<file path="src/rtl/shift_add_multiplier.sv">
// Sequential shift-add multiplier: one partial-product iteration per cycle,
// unsigned or two's-complement operands selected per transaction.
//
// state | meaning
// IDLE  | waiting for operands, in_ready = 1
// RUN   | WIDTH iterations, one multiplier bit per cycle
// DONE  | product held with out_valid = 1 until out_ready
module shift_add_multiplier #(
  parameter int WIDTH = 4
) (
  input  logic               clk,
  input  logic               rst,
  input  logic               in_valid,
  output logic               in_ready,
  input  logic [WIDTH-1:0]   op_a,
  input  logic [WIDTH-1:0]   op_b,
  input  logic               signed_mode,
  output logic               out_valid,
  input  logic               out_ready,
  output logic [2*WIDTH-1:0] product,
  output logic               busy
);

  localparam int CW = (WIDTH > 2) ? $clog2(WIDTH) : 1;
  localparam logic [CW-1:0] LAST_CNT = CW'(WIDTH - 1);

  typedef enum logic [1:0] {
    IDLE = 2'd0,
    RUN  = 2'd1,
    DONE = 2'd2
  } state_t;

  state_t state, next_state;

  logic [WIDTH-1:0]   mag_a;
  logic [WIDTH-1:0]   mag_b;
  logic               neg_flag;
  logic [2*WIDTH-1:0] acc;
  logic [CW-1:0]      cnt;

  logic               transfer;
  logic               last_iter;
  logic [2*WIDTH-1:0] addend;
  logic [2*WIDTH-1:0] acc_next;
  logic [WIDTH-1:0]   abs_a;
  logic [WIDTH-1:0]   abs_b;

  // State register; reset wins over any handshake in flight.
  always_ff @(posedge clk) begin
    if (rst) state <= IDLE;
    else     state <= next_state;
  end

  // Next-state decode and handshake/status outputs.
  always_comb begin
    next_state = state;
    in_ready   = 1'b0;
    busy       = 1'b1;
    case (state)
      IDLE: begin
        in_ready = 1'b1;
        busy     = 1'b0;
        if (in_valid) next_state = RUN;
      end
      RUN: begin
        if (cnt == LAST_CNT) next_state = DONE;
      end
      DONE: begin
        if (out_valid && out_ready) next_state = IDLE;
      end
      default: next_state = IDLE;
    endcase
  end

  // Operand magnitudes and one partial-product step; the sum wraps at 2*WIDTH bits.
  always_comb begin
    transfer  = in_valid && in_ready;
    last_iter = (cnt == LAST_CNT);
    // -(-2^(WIDTH-1)) wraps to 2^(WIDTH-1), which is the correct unsigned magnitude.
    abs_a     = (signed_mode && op_a[WIDTH-1]) ? (WIDTH'(0) - op_a) : op_a;
    abs_b     = (signed_mode && op_b[WIDTH-1]) ? (WIDTH'(0) - op_b) : op_b;
    addend    = mag_b[cnt] ? ({{WIDTH{1'b0}}, mag_a} << cnt) : '0;
    acc_next  = acc + addend;
  end

  // Datapath: capture on transfer, iterate in RUN, hold the result in DONE.
  always_ff @(posedge clk) begin
    if (rst) begin
      mag_a     <= '0;
      mag_b     <= '0;
      neg_flag  <= 1'b0;
      acc       <= '0;
      cnt       <= '0;
      product   <= '0;
      out_valid <= 1'b0;
    end else begin
      case (state)
        IDLE: begin
          if (transfer) begin
            mag_a    <= abs_a;
            mag_b    <= abs_b;
            neg_flag <= signed_mode && (op_a[WIDTH-1] ^ op_b[WIDTH-1]);
            acc      <= '0;
            cnt      <= '0;
          end
        end
        RUN: begin
          acc <= acc_next;
          cnt <= cnt + 1'b1;
          if (last_iter) begin
            // Negating zero yields zero, so a zero operand never produces -0.
            product   <= neg_flag ? ((2*WIDTH)'(0) - acc_next) : acc_next;
            out_valid <= 1'b1;
          end
        end
        DONE: begin
          if (out_ready) out_valid <= 1'b0;
        end
        default: out_valid <= 1'b0;
      endcase
    end
  end

endmodule

</file>
<file path="config.mk">
export PLATFORM = ihp-sg13g2
export DESIGN_NAME = shift_add_multiplier
export DESIGN_NICKNAME = d
export VERILOG_FILES = /design/src/rtl/shift_add_multiplier.sv
export SDC_FILE = /design/constraint.sdc
export NUM_CORES = 1
export LEC_CHECK = 0
export BUFFER_PORTS_ARGS = -buffer_cell sg13g2_buf_2
export CORE_ASPECT_RATIO = 0.6
export CORE_MARGIN = 20
export CORE_UTILIZATION = 45
export CTS_CLUSTER_DIAMETER = 40
export CTS_CLUSTER_SIZE = 5
export DETAILED_ROUTE_END_ITERATION = 16
export MAX_ROUTING_LAYER = Metal4
export PLACE_DENSITY = 0.65
export SYNTH_ARGS = -nofsm -noshare
export SYNTH_HDL_FRONTEND = slang
export SYNTH_SLANG_ARGS = --single-unit
</file>
<file path="constraint.sdc">
create_clock -name clk -period 2.6 [get_ports clk]
set_clock_uncertainty 0.1 [all_clocks]
set_input_delay 0.52 -clock clk [delete_from_list [all_inputs] [get_ports clk]]
set_output_delay 0.52 -clock clk [all_outputs]
set_load 0.005 [all_outputs]
</file>
==> summary.txt, run 1 <==
Cells and area
  • Share of layout cells above drive strength 1: a little under an eighth
  • Ant diodes: 0
  • Util after Layout: 56.9%
  • Most common cell after layout, fill and taps aside: nand2_1
  • Most frequent cells in the layout: nand2_1 (36), dfrbpq_1 (30), tiehi (30)
  • Synth-to-layout area growth: 14.5%
  • Fill cells: about 430
  • Nets@finish: 338

Placed design
  • Port bufs: 23
  • Hpwl dp: around 5500 um
  • Routability cong.: between 0.5 and 0.6

Critical path
  • Crit path kind: reg2reg
  • CP startpoint kind: flip-flop
  • Critical Path AT: 2.11 ns
  • Cell family with most CP delay: compound AO/OA/AOI/OAI gates
  • Crit. path cell count: 11
  • Nature of the critical path endpoint: flip-flop
  • Critical-path cell list: buf_1 > nand3_1 > a21oi_1 > nor3_1 > o21ai_1 > a21oi_2 > o21ai_1 > xnor2_1 > nor3_1 > or4_1 > nand3_1
  • Worst-path fanout max: 6
  • Path depth of the worst reg2reg path: 11
  • Max incr delay on CP: 0.24 ns
  • CP required: ~2.6 ns
  • Worst path slowest cell: dfrbpq_1
  • WP buf/inv: 1

Min path
  • Hold Crit Depth: 2
  • Worst Hold Class: reg2reg

Power and ir drop
  • Internal power: 797 uW
  • Power share of the sequential group: between 60% and 70%
  • Net switching power: 167 uW
  • P_leak: 218 nW
  • Clock Power Share: 25.0%
  • Power Density: between 200 and 250 nW/um2
  • Worst VDD drop: around 2.1 mV
  • Total power: 964 uW
  • Combinational power share: 8.0%
  • Sw frac: 17.3%

Outcome
  • Status: finished, final reports clean

Floorplan
  • Die width: 158 um
  • Die height: 111 um
  • Die area: 17,400 um2
  • Rows: 17
  • Ports: 24
  • Initial Utilization: 49.7%
  • Core area: 7530 um2
  • Well-tap cell count: 0

Run
  • Max-Cap Viols: 0

Clock tree
  • TritonCTS clock tree: built
  • Num CTS Buffers: 9
  • Post-CTS Resized: 0
  • Worst-path clk slew: 0.04 ns
  • Worst-skew pair later-pin latency: 0.23 ns
  • H-tree Lvls: 3
  • Sink Count: 30
  • Post-CTS Setup Inserts: 0
  • Clk root buf: buf_4
  • Hold buffers post-CTS: 0
  • Clock buffer depth: 2

GRT
  • Pin count of the biggest net entering global routing: 9
  • Vias in the first global route: ~2,000
  • Initial antenna violation count: 0
  • Remaining global-route overflow: 0
  • First-pass GRT wire length: 11,200 um
  • Tot GR Track Use: 7.83%

Synthesis
  • Top cells by area, synth: dfrbpq_1 (39%), nand2_1 (7.0%), xnor2_1 (5.8%)
  • Ys flop type: dfrbpq_1
  • Post-Syn Area: 3740 um2
  • Yosys warnings: 1
  • Cells after Synth: between 200 and 300
  • Syn Area/Cell: 14.6 um2
  • Post-synth top area share: roughly two fifths
  • Cell taking the most area after synthesis: dfrbpq_1
  • Post-synthesis sequential area ratio: 39.3%
  • Synth cell types: 33
  • #FFs+latches synth: 30

Timing
  • RSZ-0062 raised after global routing: false
  • Slew headroom: 89.2%
  • Final Hold Violating Endpoints: 0
  • Period minus WS final: 2.11 ns
  • Slew of the pin with the lowest slew margin: 0.272 ns
  • Final setup viols: 0
  • Fmax: 475 MHz
  • Max-fanout violation count: 0
  • Total Neg Setup Slack: 0 ns
  • Tcrit/Tclk final: 81.0%
  • Final Max Tran Viols: 0
  • Fin Hold WS: 0.194 ns

Detailed routing
  • Vias: 1,878
  • 1st-iter DRT viols: 73
  • Post-route antenna net violation count: 0
  • Via/cell ratio: a little under 6
  • DR pass1 iterations: 5
  • Wirelength per Cell: 21.0 um
  • Final WL: just under 7000 um
  • Drt drc: 0
-- metal layers --
metal / share of wire, % / global-route usage, % / up-vias / routed length, um
Metal4: 1.2 / 0 / 0 / 80
Metal5: 0 / - / - / 0
Metal3: 50 / 10.5 / 20 / 3410
Metal2: 49 / 12.2 / 844 / 3320
Metal1: - / - / 1014 / -
-- worst min-delay path: stages (launching register included) --
cell and delay [ns]:
dfrbpq_1 0.18, nand2_1 0.03, a21oi_1 0.05
-- stage by stage --
step	cells	setup WS (ns)	cell area (um2)
6_report	325	0.493	4280
5_1_grt	325	0.279	4280
4_1_cts	325	0.484	4280
3_5_place_dp	314	0.497	4140
3_3_place_gp	314	0.602	4140
2_1_floorplan	286	0.884	3950
-- power groups by stage --
stage | Clock, mW | Sequential (mW) | Combinational [mW]
after floorplan | 0 | 0.650 | 0.0540
after global placement | 0 | 0.653 | 0.0758
after detailed placement | 0 | 0.653 | 0.0761
after CTS | 0.248 | 0.646 | 0.0764
after global routing | 0.266 | 0.647 | 0.0864
final | 0.241 | 0.646 | 0.0774
-- Yosys cell counts, types with 2 or more instances --
| master | number |
|---|---|
| nand4_1 | 2 |
| nand3b_1 | 3 |
| nand2b_1 | 5 |
| nand3_1 | 16 |
| and3_1 | 2 |
| or2_1 | 7 |
| a22oi_1 | 15 |
| dfrbpq_1 | 30 |
| a21o_1 | 5 |
| mux2_1 | 3 |
| a21oi_1 | 21 |
| buf_8 | 2 |
| and2_1 | 5 |
| nor2b_1 | 4 |
| buf_4 | 3 |
| mux4_1 | 2 |
| inv_1 | 10 |
| o21ai_1 | 12 |
| xnor2_1 | 15 |
| buf_1 | 5 |
| nand2_1 | 36 |
| and4_1 | 2 |
| nor2_1 | 28 |
| xor2_1 | 8 |
| nor3_1 | 7 |
| a221oi_1 | 2 |
-- path summary, 6_finish.rpt --
path	start	endpoint	slack (ns)
setup / recovery	cnt[0]$_SDFFE_PP0P_	product[7]$_SDFFE_PP0P_	0.49
hold / removal	product[5]$_SDFFE_PP0P_	product[5]$_SDFFE_PP0P_	0.19
setup reg to reg	cnt[0]$_SDFFE_PP0P_	product[7]$_SDFFE_PP0P_	0.49
hold reg to reg	product[5]$_SDFFE_PP0P_	product[5]$_SDFFE_PP0P_	0.19
-- cell type report --
class	count	area (um2)	area share (%)
flip-flops and latches	30	1470	34.3
multi-input cells	206	2080	48.6
repair buffers	38	318	7.42
tie cells	30	218	5.08
inverters	10	54.4	1.27
clock inverters	2	10.9	0.254
clock buffers	9	131	3.05
-- logic make-up (layout without fill, tap and decap cells) --
| logic type | Yosys count | in the layout | share of synthesized area [%] |
|---|---|---|---|
| AO/OA/AOI/OAI | 56 | 56 | 15.2 |
| XOR/XNOR | 23 | 23 | 8.93 |
| buffers and inverters | 20 | 59 | 4.85 |
| flip-flops | 30 | 30 | 39.3 |
| multiplexers | 5 | 5 | 3.49 |
| other | 1 | 30 | 0.194 |
| AND/OR/NAND/NOR | 122 | 122 | 28.0 |
-- sequential cells by signal, indices dropped and copies added, names as in the netlist --
signal / cells
acc: 8
product: 8
out_valid: 1
state: 2
cnt: 2
neg_flag: 1
mag_a: 4
mag_b: 4
No activity file was read; power rests on OpenSTA's default activity.
==> inputs of run 2 (changes only) <==
PLACE_DENSITY = 0.68   (was 0.65)
clock period = 1.75 ns   (was 2.6 ns; I/O delays follow)
==> run 2 against run 1 <==
Against the previous run: the run now ends with negative setup slack unresolved; utilization increased by 6.6 points; critical path depth increased by 2; sequential share of layout area decreased by 3.4 points; register-to-register slack got worse by 0.51 ns; largest cell class unchanged; non-clock buffer count increased by 57; flip-flop and latch count unchanged; total power increased by 51%; worst hold slack improved by 0.0064 ns.
==> summary.txt, run 2 (synthesis results as in run 1) <==
Clock tree
  • Sink Count: 30 (unchanged)
  • H-tree Lvls: 3 (unchanged)
  • Clk root buf: buf_4
  • Hold buffers post-CTS: 0 (unchanged)
  • TritonCTS clock tree: built
  • Num CTS Buffers: 9 (unchanged)
  • Clock buffer depth: 2 (unchanged)
  • Worst-path clk slew: 0.04 ns (about the same)
  • Worst-skew pair later-pin latency: 0.23 ns (about the same)

Floorplan
  • Die width: 158 um (unchanged)
  • Well-tap cell count: 0 (unchanged)
  • Die height: 111 um (unchanged)
  • Ports: 24 (unchanged)
  • Rows: 17 (unchanged)
  • Core area: 7530 um2 (unchanged)
  • Initial Utilization: 49.7% (unchanged)
  • Die area: 17,400 um2 (unchanged)

Critical path
  • Critical Path AT: 1.77 ns (-0.34 ns)
  • Worst-path fanout max: 7 (+1)
  • Worst path slowest cell: dfrbpq_2
  • CP required: 1.76 ns (-0.84 ns)
  • Worst reg-to-reg setup slack: -0.01 ns (-0.51 ns)
  • Nature of the critical path endpoint: flip-flop
  • Critical-path cell list: nand3b_1 > buf_1 > a21oi_2 > nor3_2 > o21ai_1 > buf_2 > a21oi_2 > buf_2 > xnor2_1 > or2_1 > o21ai_1 > xor2_1 > a21oi_1
  • Crit path kind: reg2reg
  • CP startpoint kind: flip-flop
  • Reg2reg end: product[6]$_SDFFE_PP0P_
  • Max incr delay on CP: 0.21 ns (-0.03 ns)
  • Path depth of the worst reg2reg path: 13 (+2)
  • Reg-to-Reg Start: cnt[0]$_SDFFE_PP0P_

Detailed routing
  • Vias: 2,053 (+9.3%)
  • Final WL: 7700 um (+13%)
  • Drt drc: 0 (unchanged)
  • Metal2 Wirelength: 3890 um (+17%)
  • Metal3 WL: 3690 um (+8.2%)
  • DR pass1 iterations: 4 (-1)
  • WL Metal4: 117 um (+46%)
  • Post-route antenna net violation count: 0 (unchanged)
  • Via/cell ratio: 5.37 (-7.0%)
  • 1st-iter DRT viols: 72 (-1.4%)
  • Wirelength per Cell: 20.2 um (-3.8%)

GRT
  • Vias in the first global route: 2,193 (+11%)
  • First-pass GRT wire length: 12,600 um (+13%)
  • Pin count of the biggest net entering global routing: 9 (unchanged)
  • Remaining global-route overflow: 0 (unchanged)
  • Initial antenna violation count: 0 (unchanged)
  • Tot GR Track Use: 8.97% (+1.1 points)

Min path
  • Min-delay src: rst
  • Hold Crit Depth: 2 (unchanged)
  • Worst Hold Class: in2reg
  • Hold path endpoint: acc[7]$_SDFFE_PP0P_

Timing
  • Final Max Tran Viols: 0 (unchanged)
  • Post-route setup slack: -0.0128 ns (-0.506 ns)
  • Final setup viols: 1 (+1)
  • Tcrit/Tclk final: 101% (+20 points)
  • Slew of the pin with the lowest slew margin: 0.332 ns (+0.0600 ns)
  • Final Hold Violating Endpoints: 0 (unchanged)
  • Fin Hold WS: 0.201 ns (+0.00642 ns)
  • Period minus WS final: 1.76 ns (-0.344 ns)
  • Max-fanout violation count: 0 (unchanged)
  • Slew headroom: 86.8% (-2.4 points)
  • RSZ-0062 raised after global routing: true
  • Fmax: 567 MHz (+20%)

Outcome
  • Status: complete, but fails checks
  • Failing checks: negative setup slack

Power and ir drop
  • Worst VDD drop: 3.91 mV (+86%)
  • P_leak: 193 nW (-11%)
  • Power Density: 305 nW/um2 (+35%)
  • Total power: 1.46 mW (+51%)

Cells and area
  • Nets@finish: 395 (+17%)
  • Biggest regs: acc (8), product (8)
  • Util after Layout: 63.5% (+6.6 points)
  • Share of layout cells above drive strength 1: 16.2% (+4.8 points)
  • Most common cell after layout, fill and taps aside: buf_1
  • Synth-to-layout area growth: 27.8%
  • Final std cells w/o fill: 382 (+18%)
  • Most frequent cells in the layout: buf_1 (59), nand2_1 (36), buf_2 (34)
  • Ant diodes: 0 (unchanged)

Run
  • Max-Cap Viols: 0 (unchanged)

Placed design
  • Routability cong.: 0.589 (+0.63%)
  • Port bufs: 23 (unchanged)
  • Hpwl dp: 6080 um (+10%)
  • Placed Cells incl. Taps: 359 (+14%)
==> run 2: area by class of cell <==
cell class                 instances  area, um2
inverter                          10       54.4
sequential                        30       1480
fill                             404       2750
timing repair buffer              95        766
tie                               30        218
clock inverter                     2       10.9
multi-input combinational        206       2120
clock buffer                       9        131
==> run 2: per-layer routing <==
| metal | part of all wire (%) | vias to the layer above | global-route usage, % |
|---|---|---|---|
| Metal5 | 0 | - | - |
| Metal3 | 48 | 21 | 11.4 |
| Metal2 | 51 | 903 | 14.8 |
| Metal1 | - | 1129 | - |
| Metal4 | 1.5 | 0 | 0 |
==> run 2: worst max path at each step <==
stage                          startpoint  cells past startpoint                      end
floorplan             cnt[0]$_SDFFE_PP0P_                     10  product[7]$_SDFFE_PP0P_
CTS                   cnt[0]$_SDFFE_PP0P_                     13  product[6]$_SDFFE_PP0P_
global route        mag_a[0]$_SDFFE_PP0P_                     12  product[6]$_SDFFE_PP0P_
detailed placement    cnt[1]$_SDFFE_PP0P_                     11  product[7]$_SDFFE_PP0P_
global placement      cnt[0]$_SDFFE_PP0P_                     11  product[7]$_SDFFE_PP0P_
finish                cnt[0]$_SDFFE_PP0P_                     13  product[6]$_SDFFE_PP0P_
==> run 2: critical path: cells and delay by family (launching register included) <==
kind,cells,cell delay (ns)
AO/OA/AOI/OAI,5,0.43
XOR/XNOR,2,0.23
buffers and inverters,3,0.30
flip-flops,1,0.21
AND/OR/NAND/NOR,3,0.35
==> run 2: stage by stage <==
| step | TNS [ns] | area, um2 | setup slack [ns] |
|---|---|---|---|
| 2_1_floorplan | 0 | 3950 | 0.0341 |
| 3_3_place_gp | -0.119 | 4480 | -0.0597 |
| 3_5_place_dp | -0.314 | 4480 | -0.116 |
| 4_1_cts | 0 | 4730 | 0.00247 |
| 5_1_grt | -0.558 | 4780 | -0.119 |
| 6_report | -0.0128 | 4780 | -0.0128 |
==> run 2: report_power, final <==
| part | total (mW) | internal (mW) | switching [mW] |
|---|---|---|---|
| combinational | 0.139 | 0.0610 | 0.0776 |
| sequential | 0.958 | 0.948 | 0.0105 |
| clock | 0.360 | 0.191 | 0.169 |
==> run 2: repair_timing <==
| action | in CTS | in global routing |
|---|---|---|
| setup buffers | 9 | 3 |
| resized for setup | 11 | 9 |
| setup endpoints to repair | 6 | 8 |
| pin swaps | 13 | 16 |
==> inputs of run 3 (changes only) <==
GPL_TIMING_DRIVEN = 0   (was default)
==> run 3 against run 2 <==
Against the previous run: the run still ends with negative setup slack unresolved; worst hold slack worse by 0.0030 ns; non-clock buffer count is 20 lower; via count is 1.6% higher; total power is 0.84% higher; maximum frequency is 7.7% lower; final area is 1.6% lower; sequential share of layout area is 0.49 points higher; die area stayed put; register-to-register slack worse by 0.15 ns; routed wire length is 11% higher; critical path depth stayed put; critical path type unchanged.
==> summary.txt, run 3 (synthesis results as in run 1) <==
Cells and area
  • Most frequent cells in the layout: buf_1 (39), nand2_1 (33), tiehi (30)
  • Biggest regs: acc (8), product (8)
  • Most common cell after layout, fill and taps aside: buf_1
  • Multi-input gate area: 2130 um2 (+0.60%)
  • Fill cells: 413 (+2.2%)
  • Ant diodes: 0 (unchanged)
  • Util after Layout: 62.5% (-0.99 points)
  • Nets@finish: 375 (-5.1%)
  • Final std cells w/o fill: 362 (-5.2%)
  • Synth-to-layout area growth: 25.8%
  • Area occupied by registers: 1480 um2 (unchanged)
  • Share of layout cells above drive strength 1: 18.5% (+2.3 points)

GRT
  • First-pass GRT wire length: 13,400 um (+6.5%)
  • Remaining global-route overflow: 0 (unchanged)
  • Initial antenna violation count: 0 (unchanged)
  • GR Util Metal3: 12.4% (+0.96 points)
  • Pin count of the biggest net entering global routing: 9 (unchanged)
  • Most Used Layer, Global Route: Metal2
  • Metal2 usage: 15.7% (+0.94 points)
  • GR Metal4 Demand/Resource: 0% (unchanged)
  • Vias in the first global route: 2,170 (-1.0%)
  • Tot GR Track Use: 9.63% (+0.66 points)

Detailed routing
  • Via/cell ratio: 5.76 (+7.2%)
  • Final WL: 8510 um (+11%)
  • 1st-iter DRT viols: 194 (+170%)
  • Wirelength per Cell: 23.5 um (+17%)
  • DR pass1 iterations: 4 (unchanged)
  • Post-route antenna net violation count: 0 (unchanged)
  • Vias: 2,085 (+1.6%)
  • Drt drc: 0 (unchanged)

Floorplan
  • Initial Utilization: 49.7% (unchanged)
  • Ports: 24 (unchanged)
  • Die area: 17,400 um2 (unchanged)
  • Die height: 111 um (unchanged)
  • Rows: 17 (unchanged)
  • Well-tap cell count: 0 (unchanged)
  • Core area: 7530 um2 (unchanged)
  • Die width: 158 um (unchanged)

Run
  • Max-Cap Viols: 0 (unchanged)

Placed design
  • Placed Cells incl. Taps: 321 (-11%)
  • Routability cong.: 0.579 (-1.6%)
  • Hpwl dp: 6100 um (+0.30%)
  • Port bufs: 23 (unchanged)

Critical path
  • WP buf/inv: 3 (unchanged)
  • Nature of the critical path endpoint: flip-flop
  • CP startpoint kind: flip-flop
  • CP required: 1.75 ns (about the same)
  • Worst-path fanout max: 5 (-2)
  • Worst path slowest cell: dfrbpq_2
  • Crit path kind: reg2reg
  • CP dominant cell by count: buf_1
  • Cell family with most CP delay: compound AO/OA/AOI/OAI gates
  • Critical-path cell list: buf_1 > nand3b_1 > buf_1 > a21o_1 > buf_1 > nand2_2 > xnor2_1 > o21ai_1 > nand2_2 > or2_1 > o21ai_1 > xor2_1 > a21oi_1
  • Max incr delay on CP: 0.20 ns (about the same)
  • Critical Path AT: 1.91 ns (+0.14 ns)

Clock tree
  • Hold buffers post-CTS: 0 (unchanged)
  • TritonCTS clock tree: built
  • Clock buffer depth: 2 (unchanged)
  • Num CTS Buffers: 9 (unchanged)
  • Worst-path clk slew: 0.04 ns (about the same)
  • Sink Count: 30 (unchanged)
  • H-tree Lvls: 3 (unchanged)
  • Worst-skew pair later-pin latency: 0.23 ns (about the same)
  • Clk root buf: buf_4

Power and ir drop
  • Total power: 1.47 mW (+0.84%)
  • P_leak: 198 nW (+2.2%)
  • Worst VDD drop: 5.29 mV (+35%)
  • Power Density: 312 nW/um2 (+2.4%)

Timing
  • Period minus WS final: 1.91 ns (+0.146 ns)
  • Tcrit/Tclk final: 109% (+8.4 points)
  • Fmax: 524 MHz (-7.7%)
  • Slew of the pin with the lowest slew margin: 0.250 ns (-0.0817 ns)
  • Total Neg Setup Slack: -0.585 ns (-0.572 ns)
  • Max-fanout violation count: 0 (unchanged)
  • RSZ-0062 raised after global routing: true
  • Final Max Tran Viols: 0 (unchanged)
  • Slew headroom: 90.0% (+3.3 points)
  • Final Hold Violating Endpoints: 0 (unchanged)
  • Final setup viols: 7 (+6)
  • Post-route setup slack: -0.159 ns (-0.146 ns)

Outcome
  • Status: complete, but fails checks
  • Failing checks: negative setup slack

Min path
  • Worst Hold Class: reg2reg
-- run 3: layout make-up --
cell class | count | share of cell area, %
Clock inverter | 2 | 0.231
Tie cell | 30 | 4.63
Inverter | 10 | 1.23
Timing Repair Buffer | 66 | 12.2
Clock buffer | 9 | 2.78
Sequential cell | 30 | 31.4
Multi-Input combinational cell | 206 | 45.4
Buffer | 9 | 2.20
-- run 3: where the power goes --
part / internal (mW) / switching [mW] / total [mW]
Combinational: 0.0606 / 0.0825 / 0.143
Clock: 0.191 / 0.175 / 0.366
Sequential: 0.947 / 0.0129 / 0.960
Total: 1.20 / 0.270 / 1.47
-- run 3: path summary, 6_finish.rpt --
kind / start / endpoint / slack [ns] / cells past startpoint
worst max-delay path: cnt[0]$_SDFFE_PP0P_ / product[6]$_SDFFE_PP0P_ / -0.16 / 13
worst min-delay path: product[3]$_SDFFE_PP0P_ / product[3]$_SDFFE_PP0P_ / 0.20 / 2
worst max register to register: cnt[0]$_SDFFE_PP0P_ / product[6]$_SDFFE_PP0P_ / -0.16 / 13
worst min register to register: product[3]$_SDFFE_PP0P_ / product[3]$_SDFFE_PP0P_ / 0.20 / 2
-- run 3: stage by stage --
step / setup slack (ns) / hold slack, ns / area, um2
after global routing: -0.272 / 0.206 / 4700
after detailed placement: -0.391 / 0.187 / 4250
after floorplan: 0.0341 / 0.181 / 3950
final: -0.159 / 0.198 / 4700
after CTS: -0.0388 / 0.198 / 4680
after global placement: -0.194 / 0.185 / 4160
-- run 3: worst reg2reg max path: stages (launching register included) --
cell and delay, ns:
dfrbpq_2 0.20, buf_1 0.07, nand3b_1 0.19, buf_1 0.12
a21o_1 0.14, buf_1 0.09, nand2_2 0.04, xnor2_1 0.10
o21ai_1 0.14, nand2_2 0.08, or2_1 0.16, o21ai_1 0.14
xor2_1 0.14, a21oi_1 0.07
-- run 3: routing by layer --
metal	share of wire (%)	wire length [um]
Metal5	0	0
Metal4	3.2	276
Metal3	47	4030
Metal2	49	4200
-- run 3: repair_timing --
action	CTS	global route
pin swaps	15	24
setup buffers	28	10
setup endpoints to repair	10	10
gates resized for setup	18	13
